[src/rtl/gu_scheduler.sv]
// rtl/gu_scheduler.sv - sequences up to three graphics units per frame and muxes their pixel writes to the VGA port
// A per-unit watchdog forces progress if a unit never reports done; overrun/timeout are sticky status flags.
module gu_scheduler #(
   parameter logic [17:0] WDOG_MAX = 18'd131071
) (
   input  logic        clk,
   input  logic        resetn,
   input  logic        frame_tick,
   input  logic [2:0]  enable_mask,
   input  logic        clr_status,
   output logic [2:0]  gu_plot,
   input  logic [2:0]  gu_done,
   input  logic [2:0]  gu_wren,
   input  logic [26:0] gu_x,
   input  logic [23:0] gu_y,
   input  logic [8:0]  gu_colour,
   output logic [8:0]  vga_x,
   output logic [7:0]  vga_y,
   output logic [2:0]  vga_colour,
   output logic        vga_wren,
   output logic        busy,
   output logic        frame_done,
   output logic        overrun,
   output logic        timeout
);

   typedef enum logic [1:0] {S_IDLE, S_LAUNCH, S_WAIT, S_FINISH} state_t;

   state_t      state, state_next;
   logic [2:0]  active_mask, active_mask_next;
   logic [1:0]  idx, idx_next;
   logic [17:0] wdog, wdog_next, wdog_inc;
   logic [1:0]  low_idx, above_idx;
   logic        low_found, above_found;
   logic        sel_done, sel_wren, wdog_exp, advance;
   logic [8:0]  sel_x;
   logic [7:0]  sel_y;
   logic [2:0]  sel_colour;

   always_comb begin
      sel_done   = 1'b0;
      sel_wren   = 1'b0;
      sel_x      = '0;
      sel_y      = '0;
      sel_colour = '0;
      case (idx)
         2'd0: begin sel_done = gu_done[0]; sel_wren = gu_wren[0]; sel_x = gu_x[8:0];   sel_y = gu_y[7:0];   sel_colour = gu_colour[2:0]; end
         2'd1: begin sel_done = gu_done[1]; sel_wren = gu_wren[1]; sel_x = gu_x[17:9];  sel_y = gu_y[15:8];  sel_colour = gu_colour[5:3]; end
         2'd2: begin sel_done = gu_done[2]; sel_wren = gu_wren[2]; sel_x = gu_x[26:18]; sel_y = gu_y[23:16]; sel_colour = gu_colour[8:6]; end
         default: ;
      endcase
   end

   // Descending scans so the lowest qualifying index is the one left standing.
   always_comb begin
      low_found   = 1'b0;
      low_idx     = 2'd0;
      above_found = 1'b0;
      above_idx   = 2'd0;
      for (int i = 2; i >= 0; i--) begin
         if (enable_mask[i]) begin
            low_found = 1'b1;
            low_idx   = 2'(i);
         end
         if (active_mask[i] && (2'(i) > idx)) begin
            above_found = 1'b1;
            above_idx   = 2'(i);
         end
      end
   end

   assign wdog_inc = wdog + 18'd1;
   // Done takes priority over expiry, so a simultaneous done never flags a timeout.
   assign wdog_exp = (state == S_WAIT) && !sel_done && (wdog_inc >= WDOG_MAX);
   assign advance  = (state == S_WAIT) && (sel_done || wdog_exp);
   assign busy     = (state != S_IDLE);

   always_comb begin
      state_next       = state;
      idx_next         = idx;
      active_mask_next = active_mask;
      wdog_next        = wdog;
      gu_plot          = 3'b000;
      case (state)
         S_IDLE: begin
            if (frame_tick) begin
               active_mask_next = enable_mask;
               idx_next         = low_idx;
               state_next       = low_found ? S_LAUNCH : S_FINISH;
            end
         end
         S_LAUNCH: begin
            gu_plot    = 3'b001 << idx;
            wdog_next  = '0;
            state_next = S_WAIT;
         end
         S_WAIT: begin
            if (advance) begin
               if (above_found) begin
                  idx_next   = above_idx;
                  state_next = S_LAUNCH;
               end else begin
                  state_next = S_FINISH;
               end
            end else begin
               wdog_next = wdog_inc;
            end
         end
         S_FINISH: state_next = S_IDLE;
         default:  state_next = S_IDLE;
      endcase
   end

   always_ff @(posedge clk or negedge resetn) begin
      if (!resetn) begin
         state       <= S_IDLE;
         idx         <= '0;
         active_mask <= '0;
         wdog        <= '0;
         vga_x       <= '0;
         vga_y       <= '0;
         vga_colour  <= '0;
         vga_wren    <= 1'b0;
         frame_done  <= 1'b0;
         overrun     <= 1'b0;
         timeout     <= 1'b0;
      end else begin
         state       <= state_next;
         idx         <= idx_next;
         active_mask <= active_mask_next;
         wdog        <= wdog_next;
         frame_done  <= (state == S_FINISH);
         overrun     <= (frame_tick && (state != S_IDLE)) || (overrun && !clr_status);
         timeout     <= wdog_exp || (timeout && !clr_status);
         if (state == S_WAIT) begin
            vga_x      <= sel_x;
            vga_y      <= sel_y;
            vga_colour <= sel_colour;
         end
         // The exiting WAIT cycle's write is dropped so wren is low once the unit is released.
         vga_wren <= (state == S_WAIT) && sel_wren && !advance;
      end
   end

endmodule

[config.mk]
export PLATFORM = ihp-sg13g2
export DESIGN_NAME = gu_scheduler
export DESIGN_NICKNAME = d
export VERILOG_FILES = /design/src/rtl/gu_scheduler.sv
export SDC_FILE = /design/constraint.sdc
export NUM_CORES = 1
export LEC_CHECK = 0
export BUFFER_PORTS_ARGS = -buffer_cell sg13g2_buf_4
export CAP_MARGIN = 40
export CORE_ASPECT_RATIO = 1.25
export CORE_MARGIN = 22
export CORE_UTILIZATION = 56
export DETAILED_ROUTE_END_ITERATION = 8
export GPL_ROUTABILITY_DRIVEN = 0
export PLACE_DENSITY = 0.87
export SLEW_MARGIN = 5
export SYNTH_ARGS = -nofsm -noshare
export SYNTH_HDL_FRONTEND = slang
export SYNTH_SLANG_ARGS = --single-unit
[constraint.sdc]
create_clock -name clk -period 2.9 [get_ports clk]
set_clock_uncertainty 0.1 [all_clocks]
set_input_delay 0.58 -clock clk [delete_from_list [all_inputs] [get_ports clk]]
set_output_delay 0.58 -clock clk [all_outputs]
set_load 0.02 [all_outputs]
==> impl_metrics.env, run 1 <==
export IMPL_status="finished, final reports clean"
export IMPL_synth_top_flop_cell="dfrbpq_1"
export IMPL_fin_cells=440
export IMPL_die_h_um=151
export IMPL_ys_seq_elements=48
export IMPL_nets=515
export IMPL_arrival_ps=2290
export IMPL_dr_first_iter_drc_count=237
export IMPL_wl_metal2_mm=6.47
export IMPL_place_inst=431
export IMPL_yosysTopAreaCell="dfrbpq_1"
export IMPL_layout_min_cycle_time_ps=2270
export IMPL_period_share=0.784
export IMPL_max_freq_mhz=440
export IMPL_crit_path_end_kind="register"
export IMPL_h_tree_depth=3
export IMPL_wl_metal3_mm=5.26
export IMPL_path_class="reg2reg"
export IMPL_tns_ps=0
export IMPL_startpoint="wdog[4]"
export IMPL_hp_class="reg2reg"
export IMPL_cap_violations=0
export IMPL_synth_cell_types=30
export IMPL_ir_drop_v=0.00295
export IMPL_grt_pass1_wl_mm=19.1
export IMPL_die_area_sq_mm=0.0196
export IMPL_tap_cells=0
export IMPL_syn_instance_count=318
export IMPL_track_usage=0.0894
export IMPL_start_kind="register"
export IMPL_io_pins=101
export IMPL_cts_tree="done"
export IMPL_clock_sinks=48
export IMPL_dp_slack_ps=665
export IMPL_post_synth_top_area_fraction=0.457
export IMPL_postCtsSetupBuffers=0
export IMPL_drv_fanout=0
export IMPL_wl_metal4_um=596
export IMPL_antenna_found_initial=0
export IMPL_ctsResizeCount=0
export IMPL_grt_pass1_vias=2757
export IMPL_wl_per_cell_um=28.0
export IMPL_syn_area_sq_mm=0.00514
export IMPL_hold_start="vga_x[3]"
export IMPL_final_hold_viol_count=0
export IMPL_r2r_start="wdog[4]"
export IMPL_highest_layer="Metal4"
export IMPL_finalMaxSlewViolations=0
export IMPL_yosys_warnings=1
export IMPL_synthToLayoutAreaGrowth_pct=29.9
export IMPL_viasPerCell=6.25
export IMPL_diodes=0
export IMPL_via_count=2752
export IMPL_seq_area_frac_synth=0.457
export IMPL_layout_drive_gt1_share=0.259
export IMPL_clkLatencyLatePin_ps=230
export IMPL_firstDrtPassIters=4
export IMPL_fp_dieW_um=130
export IMPL_core_sq_mm=0.00904
export IMPL_grt_ovfl_total=0
export IMPL_critPathMaxFanout=8
export IMPL_worst_slew_pin_slew_ps=397
export IMPL_syn_num_nets=391
export IMPL_yosys_top_cells_area="dfrbpq_1 (46%), mux2_1 (8.5%), o21ai_1 (7.9%)"
export IMPL_rsz0062_at_grt="false"
export IMPL_start_util=0.569
export IMPL_power_per_cell_area_mw_per_mm2=411
export IMPL_drc=0
export IMPL_totalPowerFinal_mw=2.74
export IMPL_slew_headroom=0.842
export IMPL_final_setup_worst_slack_ps=627
export IMPL_grt_max_degree=9
export IMPL_setup_viol=0
export IMPL_cts_root_buf="buf_4"
export IMPL_r2r_slack_ps=630
export IMPL_leakagePower_nw=197
export IMPL_path_clk_slew_ps=50
export IMPL_final_antenna_net_count=0
export IMPL_syn_area_per_cell_sq_um=16.2
export IMPL_cts_path_max_buffers=2
export IMPL_num_rows=28
export IMPL_cts_hold_buf=0
export IMPL_worstPathRequired_ps=2920
export IMPL_cts_buffers=9
export IMPL_io_buffers=100
export IMPL_dp_hpwl_mm=10.4
export IMPL_finalWirelength_mm=12.3
[cell usage after synthesis, types with 2 or more instances]
cell type / number
a21o_1: 3
a21oi_1: 11
a22oi_1: 30
and2_1: 4
and3_1: 2
buf_1: 13
buf_4: 3
buf_8: 5
dfrbpq_1: 48
inv_1: 19
mux2_1: 24
nand2_1: 31
nand2b_1: 4
nand3_1: 20
nand4_1: 6
nor2_1: 10
nor2b_1: 14
nor3_1: 3
nor4_1: 2
o21ai_1: 45
or2_1: 6
or3_1: 4
or3_2: 2
xnor2_1: 3
[routing by layer]
metal / GRT usage / up-vias
Metal5: 0 / -
Metal4: 0 / 0
Metal3: 0.127 / 77
Metal2: 0.250 / 1263
Metal1: - / 1412
[kinds of logic after synthesis]
| group | count (synthesis) | synth area share |
|---|---|---|
| and+or+nand+nor | 111 | 0.194 |
| xor gates and xnor gates | 3 | 0.00847 |
| muxes | 25 | 0.0886 |
| buffers and inverters | 41 | 0.0787 |
| DFF | 48 | 0.457 |
| AOI/OAI and AO/OA | 90 | 0.172 |
[final cells by class]
| class | instances | area [sq um] |
|---|---|---|
| inverter | 19 | 103 |
| multi-input combinational | 229 | 2390 |
| fill | 413 | 2370 |
| timing repair buffer | 135 | 1710 |
| sequential | 48 | 2350 |
| clock buffer | 9 | 131 |
[critical path, cell delays in order (launching register included)]
cell	delay, ps
dfrbpq_1	220
nand4_1	270
nor4_2	310
mux2_2	250
o21ai_1	330
buf_1	240
buf_1	190
and2_1	140
a21o_1	100
[placed cells by master, fill, tap and decap left out, types with 14 or more instances in the layout]
master / instances
inv_1: 19
nand2_1: 31
buf_1: 35
buf_4: 109
dfrbpq_1: 48
mux2_1: 24
nor2b_1: 14
nand3_1: 20
o21ai_1: 45
a22oi_1: 30
[report_power, final]
part / internal [mW] / switching (mW)
clock network: 0.114 / 0.139
registers: 1.22 / 0.111
logic: 0.512 / 0.642
[sequential cells by signal (all words and copies together) (netlist names)]
signal / cells
overrun: 1
vga_wren: 1
vga_colour: 3
vga_y: 8
vga_x: 9
idx: 2
frame_done: 1
wdog: 18
active_mask: 2
state: 2
timeout: 1
[per-stage QoR]
step / utilization / area (sq um) / hold WS [ps]
after global routing: 0.738 / 6680 / 208
after global placement: 0.724 / 6550 / 175
final: 0.738 / 6680 / 190
after floorplan: - / 5140 / 163
after detailed placement: 0.724 / 6550 / 178
after CTS: 0.738 / 6680 / 192
[final timing paths]
path                                  end  cells past startpoint
max reg2reg                        idx[0]                      8
min in group asynchronous        wdog[15]                      1
min                              vga_x[3]                      2
max                                idx[0]                      8
min reg2reg                      vga_x[3]                      2
max in group asynchronous  active_mask[1]                      4
Note: power is estimated with default switching activity, not from simulation.
==> run 2: changes to the inputs <==
Settings changed: CORE_UTILIZATION 56 to 52, PLACE_DENSITY 0.87 to 0.81.
Clock period 2.9 ns to 2.1 ns, I/O delays scaled along.
==> impl_metrics.env, run 2 (same netlist as run 1, synthesis figures left out) <==
export IMPL_setup_viol=0
export IMPL_r2r_slack_ps=170
export IMPL_num_rows=29
export IMPL_cts_buffers=9
export IMPL_finalMaxSlewViolations=0
export IMPL_die_area_sq_mm=0.0206
export IMPL_viasPerCell=6.12
export IMPL_diodes=0
export IMPL_critical_path_cell_chain="nand4_1, nor4_2, mux2_2, o21ai_1, buf_1, buf_1, or3_2, nand3_1"
export IMPL_crit_path_end_kind="register"
export IMPL_tns_ps=0
export IMPL_path_class="reg2reg"
export IMPL_status="finished, final reports clean"
export IMPL_path_clk_slew_ps=50
export IMPL_leakagePower_nw=237
export IMPL_die_h_um=155
export IMPL_switchingPower_mw=1.22
export IMPL_worstPathRequired_ps=2100
export IMPL_worstRegToRegCells=8
export IMPL_drc=0
export IMPL_layout_min_cycle_time_ps=1930
export IMPL_wl_metal4_um=621
export IMPL_clock_sinks=48
export IMPL_nets=523
export IMPL_r2r_start="wdog[8]"
export IMPL_ir_drop_v=0.00733
export IMPL_cts_tree="done"
export IMPL_cp_slowest_stage_delay_ps=300
export IMPL_dr_first_iter_drc_count=152
export IMPL_fp_dieW_um=133
export IMPL_grt_max_degree=9
export IMPL_hp_class="reg2reg"
export IMPL_via_count=2741
export IMPL_p_int_mw=2.57
export IMPL_max_freq_mhz=517
export IMPL_io_pins=101
export IMPL_final_hold_viol_count=0
export IMPL_whs_endpoint="vga_x[0]"
export IMPL_pwr_share_comb=0.426
export IMPL_cts_root_buf="buf_4"
export IMPL_largest_reg_flops=18
export IMPL_cts_hold_buf=0
export IMPL_period_share=0.921
export IMPL_critPathMaxFanout=8
export IMPL_track_usage=0.0798
export IMPL_postCtsSetupBuffers=0
export IMPL_layout_common_cells="buf_4 (109), dfrbpq_1 (48), o21ai_1 (45)"
export IMPL_holdWs_ps=188
export IMPL_wl_per_cell_um=26.8
export IMPL_synthToLayoutAreaGrowth_pct=31.0
export IMPL_ctsResizeCount=0
export IMPL_pwr_share_clk=0.092
export IMPL_cap_violations=0
export IMPL_highest_layer="Metal4"
export IMPL_tap_cells=0
export IMPL_seqPwrFrac=0.482
export IMPL_wl_metal2_mm=5.89
export IMPL_nFillCells=480
export IMPL_finalWirelength_mm=12.0
export IMPL_grt_pass1_wl_mm=18.4
export IMPL_grt_pass1_vias=2670
export IMPL_largest_register="wdog"
export IMPL_hold_path_cell_count=2
export IMPL_cts_path_max_buffers=2
export IMPL_firstDrtPassIters=4
export IMPL_rsz0062_at_grt="false"
export IMPL_drv_fanout=0
export IMPL_grt_ovfl_total=0
export IMPL_wl_metal3_mm=5.52
export IMPL_clkLatencyLatePin_ps=230
export IMPL_regArea_sq_mm=0.00235
export IMPL_arrival_ps=1940
export IMPL_antenna_found_initial=0
export IMPL_multi_input_area_sq_mm=0.00239
export IMPL_slew_headroom=0.889
export IMPL_cpMaxStageDelayCell="nor4_2"
export IMPL_dp_hpwl_mm=10.1
export IMPL_switching_share=0.321
export IMPL_worst_slew_pin_slew_ps=277
export IMPL_hold_start="vga_x[0]"
export IMPL_r2r_end="wdog[4]"
export IMPL_final_common_cell="buf_4"
export IMPL_layout_drive_gt1_share=0.254
export IMPL_largest_registers="wdog (18), vga_x (9), vga_y (8)"
export IMPL_io_buffers=100
export IMPL_final_antenna_net_count=0
export IMPL_power_per_cell_area_mw_per_mm2=562
export IMPL_core_sq_mm=0.00973
export IMPL_start_util=0.528
export IMPL_start_kind="register"
export IMPL_h_tree_depth=3
export IMPL_cp_common_cell="buf_1"
## run 2: changes by cell type in the layout (fill, tap and decap cells not counted), sizes merged
cell	before	now
buf	144	152
## run 2: worst max-delay path: cells and delay by family, from the launching register on
kind | cells | cell delay [ps]
AO/OA/AOI/OAI | 1 | 130
multiplexers | 1 | 260
buffers and inverters | 2 | 350
AND/OR/NAND/NOR | 4 | 720
flip-flops | 1 | 250
## run 2: metal layers
layer | GRT usage | up-vias
Metal1 | - | 1436
Metal2 | 0.204 | 1205
Metal3 | 0.125 | 100
Metal4 | 0 | 0
Metal5 | 0 | -
## run 2: area by class of cell
type                    instances  share of cell area
multi-input cells             229               0.354
flip-flops and latches         48               0.349
repair buffers                143               0.262
clock buffers                   9              0.0194
inverters                      19              0.0154
## run 2: worst max path at each step
stage / cells past startpoint / endpoint / startpoint
finish: 8 / wdog[4] / wdog[8]
global route: 8 / wdog[4] / wdog[8]
CTS: 8 / wdog[4] / wdog[8]
detailed placement: 8 / wdog[4] / wdog[8]
global placement: 8 / wdog[4] / wdog[8]
floorplan: 8 / wdog[16] / wdog[4]
## run 2: power groups by stage
stage               Clock, mW  Combinational (mW)  Sequential (mW)
finish                  0.348                1.61             1.83
global route            0.386                1.78             1.85
CTS                     0.361                1.63             1.83
detailed placement          0                1.62             1.84
global placement            0                1.58             1.83
floorplan                   0                1.03             1.90
## run 2: stage by stage
step / cell area (sq um) / instances / power [mW] / setup slack, ps / utilization
6_report: 6740 / 448 / 3.79 / 167 / 0.692
5_1_grt: 6740 / 448 / 4.02 / 24.0 / 0.692
4_1_cts: 6740 / 448 / 3.82 / 177 / 0.692
3_5_place_dp: 6600 / 439 / 3.46 / 191 / 0.678
3_3_place_gp: 6600 / 439 / 3.41 / 288 / 0.678
2_1_floorplan: 5140 / 318 / 2.93 / 437 / -
==> run 3: changes to the inputs <==
Settings changed: CORE_MARGIN 22 to 18.
==> impl_metrics.env, run 3 (same netlist as run 1, synthesis figures left out) <==
export IMPL_tns_ps=0
export IMPL_wl_metal4_um=349
export IMPL_hp_class="reg2reg"
export IMPL_clock_sinks=48
export IMPL_diodes=0
export IMPL_layout_common_cells="buf_4 (109), dfrbpq_1 (48), o21ai_1 (45)"
export IMPL_final_common_cell="buf_4"
export IMPL_final_hold_viol_count=0
export IMPL_start_kind="register"
export IMPL_io_pins=101
export IMPL_worstPathRequired_ps=2090
export IMPL_fin_util=0.690
export IMPL_final_antenna_net_count=0
export IMPL_cts_buffers=9
export IMPL_dr_first_iter_drc_count=157
export IMPL_cts_root_buf="buf_4"
export IMPL_ir_drop_v=0.00354
export IMPL_slew_headroom=0.896
export IMPL_num_rows=29
export IMPL_core_sq_mm=0.00968
export IMPL_track_usage=0.0875
export IMPL_io_buffers=100
export IMPL_wl_metal2_mm=6.27
export IMPL_viasPerCell=6.14
export IMPL_via_count=2702
export IMPL_cts_path_max_buffers=2
export IMPL_grt_pass1_vias=2694
export IMPL_largest_register="wdog"
export IMPL_power_per_cell_area_mw_per_mm2=562
export IMPL_startpoint="wdog[8]"
export IMPL_cp_slowest_stage_delay_ps=250
export IMPL_leakagePower_nw=235
export IMPL_finalMaxSlewViolations=0
export IMPL_dp_hpwl_mm=9.70
export IMPL_nets=515
export IMPL_wl_per_cell_um=26.2
export IMPL_grt_pass1_wl_mm=18.1
export IMPL_setup_viol=0
export IMPL_cap_violations=0
export IMPL_clkLatencyLatePin_ps=230
export IMPL_cts_tree="done"
export IMPL_firstDrtPassIters=5
export IMPL_wl_metal3_mm=4.92
export IMPL_antenna_found_initial=0
export IMPL_cp_common_cell="buf_1"
export IMPL_synthToLayoutAreaGrowth_pct=29.9
export IMPL_drc=0
export IMPL_path_clk_slew_ps=40
export IMPL_grt_max_degree=9
export IMPL_crit_path_end_kind="register"
export IMPL_tap_cells=0
export IMPL_r2r_start="wdog[8]"
export IMPL_start_util=0.531
export IMPL_status="finished, final reports clean"
export IMPL_grt_ovfl_total=0
export IMPL_h_tree_depth=3
export IMPL_rsz0062_at_grt="false"
export IMPL_layout_drive_gt1_share=0.264
export IMPL_largest_registers="wdog (18), vga_x (9), vga_y (8)"
export IMPL_critical_path_cell_chain="nand4_1, nor4_2, mux2_2, o21ai_1, buf_1, buf_1, or3_2, nand3_1"
export IMPL_die_area_sq_mm=0.0184
export IMPL_period_share=0.905
export IMPL_hold_start="vga_y[0]"
export IMPL_largest_reg_flops=18
export IMPL_critPathMaxFanout=8
export IMPL_drv_fanout=0
export IMPL_cpMaxStageDelayCell="nor4_2"
export IMPL_path_class="reg2reg"
export IMPL_worst_slew_pin_slew_ps=260
export IMPL_highest_layer="Metal4"
export IMPL_finalWirelength_mm=11.5
export IMPL_cts_hold_buf=0
export IMPL_arrival_ps=1890
export IMPL_max_freq_mhz=526
export IMPL_layout_min_cycle_time_ps=1900
export IMPL_die_h_um=147
export IMPL_fp_dieW_um=125
export IMPL_nFillCells=479
run 3: metrics by stage:
step / hold slack, ps / worst slack [ps] / cells / cell area [sq um] / total power [mW]
global placement: 174 / 305 / 431 / 6550 / 3.37
floorplan: 163 / 437 / 318 / 5140 / 2.93
global route: 210 / 39.9 / 440 / 6680 / 3.98
detailed placement: 180 / 183 / 431 / 6550 / 3.42
CTS: 193 / 167 / 440 / 6680 / 3.77
finish: 190 / 200 / 440 / 6680 / 3.76
run 3: timing repair:
action | 4_1_cts | 5_1_grt
setup buffers | 0 | 0
gates resized for setup | 0 | 0
endpoints found under the hold margin | 0 | 0
endpoints found under the setup margin | 0 | 1
run 3: worst paths after layout:
check / to / slack (ps) / cells after the start
setup / recovery: wdog[4] / 200 / 8
hold / removal: vga_y[0] / 190 / 2
setup reg to reg: wdog[4] / 200 / 8
hold reg to reg: vga_y[0] / 190 / 2
max in group asynchronous: wdog[11] / 1090 / 3
min in group asynchronous: idx[1] / 300 / 1
run 3: final cells by class:
cell class / count / area (sq um) / area share
sequential: 48 / 2350 / 0.352
multi-input combinational: 229 / 2390 / 0.357
timing repair buffer: 135 / 1710 / 0.256
inverter: 19 / 103 / 0.0155
clock buffer: 9 / 131 / 0.0196
run 3: where the power goes:
group / switching [mW] / internal (mW) / total [mW]
registers: 0.136 / 1.69 / 1.83
logic: 0.875 / 0.708 / 1.58
clock network: 0.187 / 0.157 / 0.345
total: 1.20 / 2.56 / 3.76
run 3: worst max-delay path: cells and delay by family, from the launching register on:
family                 cells  cell delay (ps)
multiplexers               1              250
buffers and inverters      2              340
flip-flops                 1              240
AO/OA/AOI/OAI              1              120
AND/OR/NAND/NOR            4              700
run 3: layer usage:
| metal | GRT usage | vias to the layer above |
|---|---|---|
| Metal3 | 0.128 | 73 |
| Metal1 | - | 1410 |
| Metal2 | 0.236 | 1219 |
| Metal5 | 0 | - |
| Metal4 | 0 | 0 |
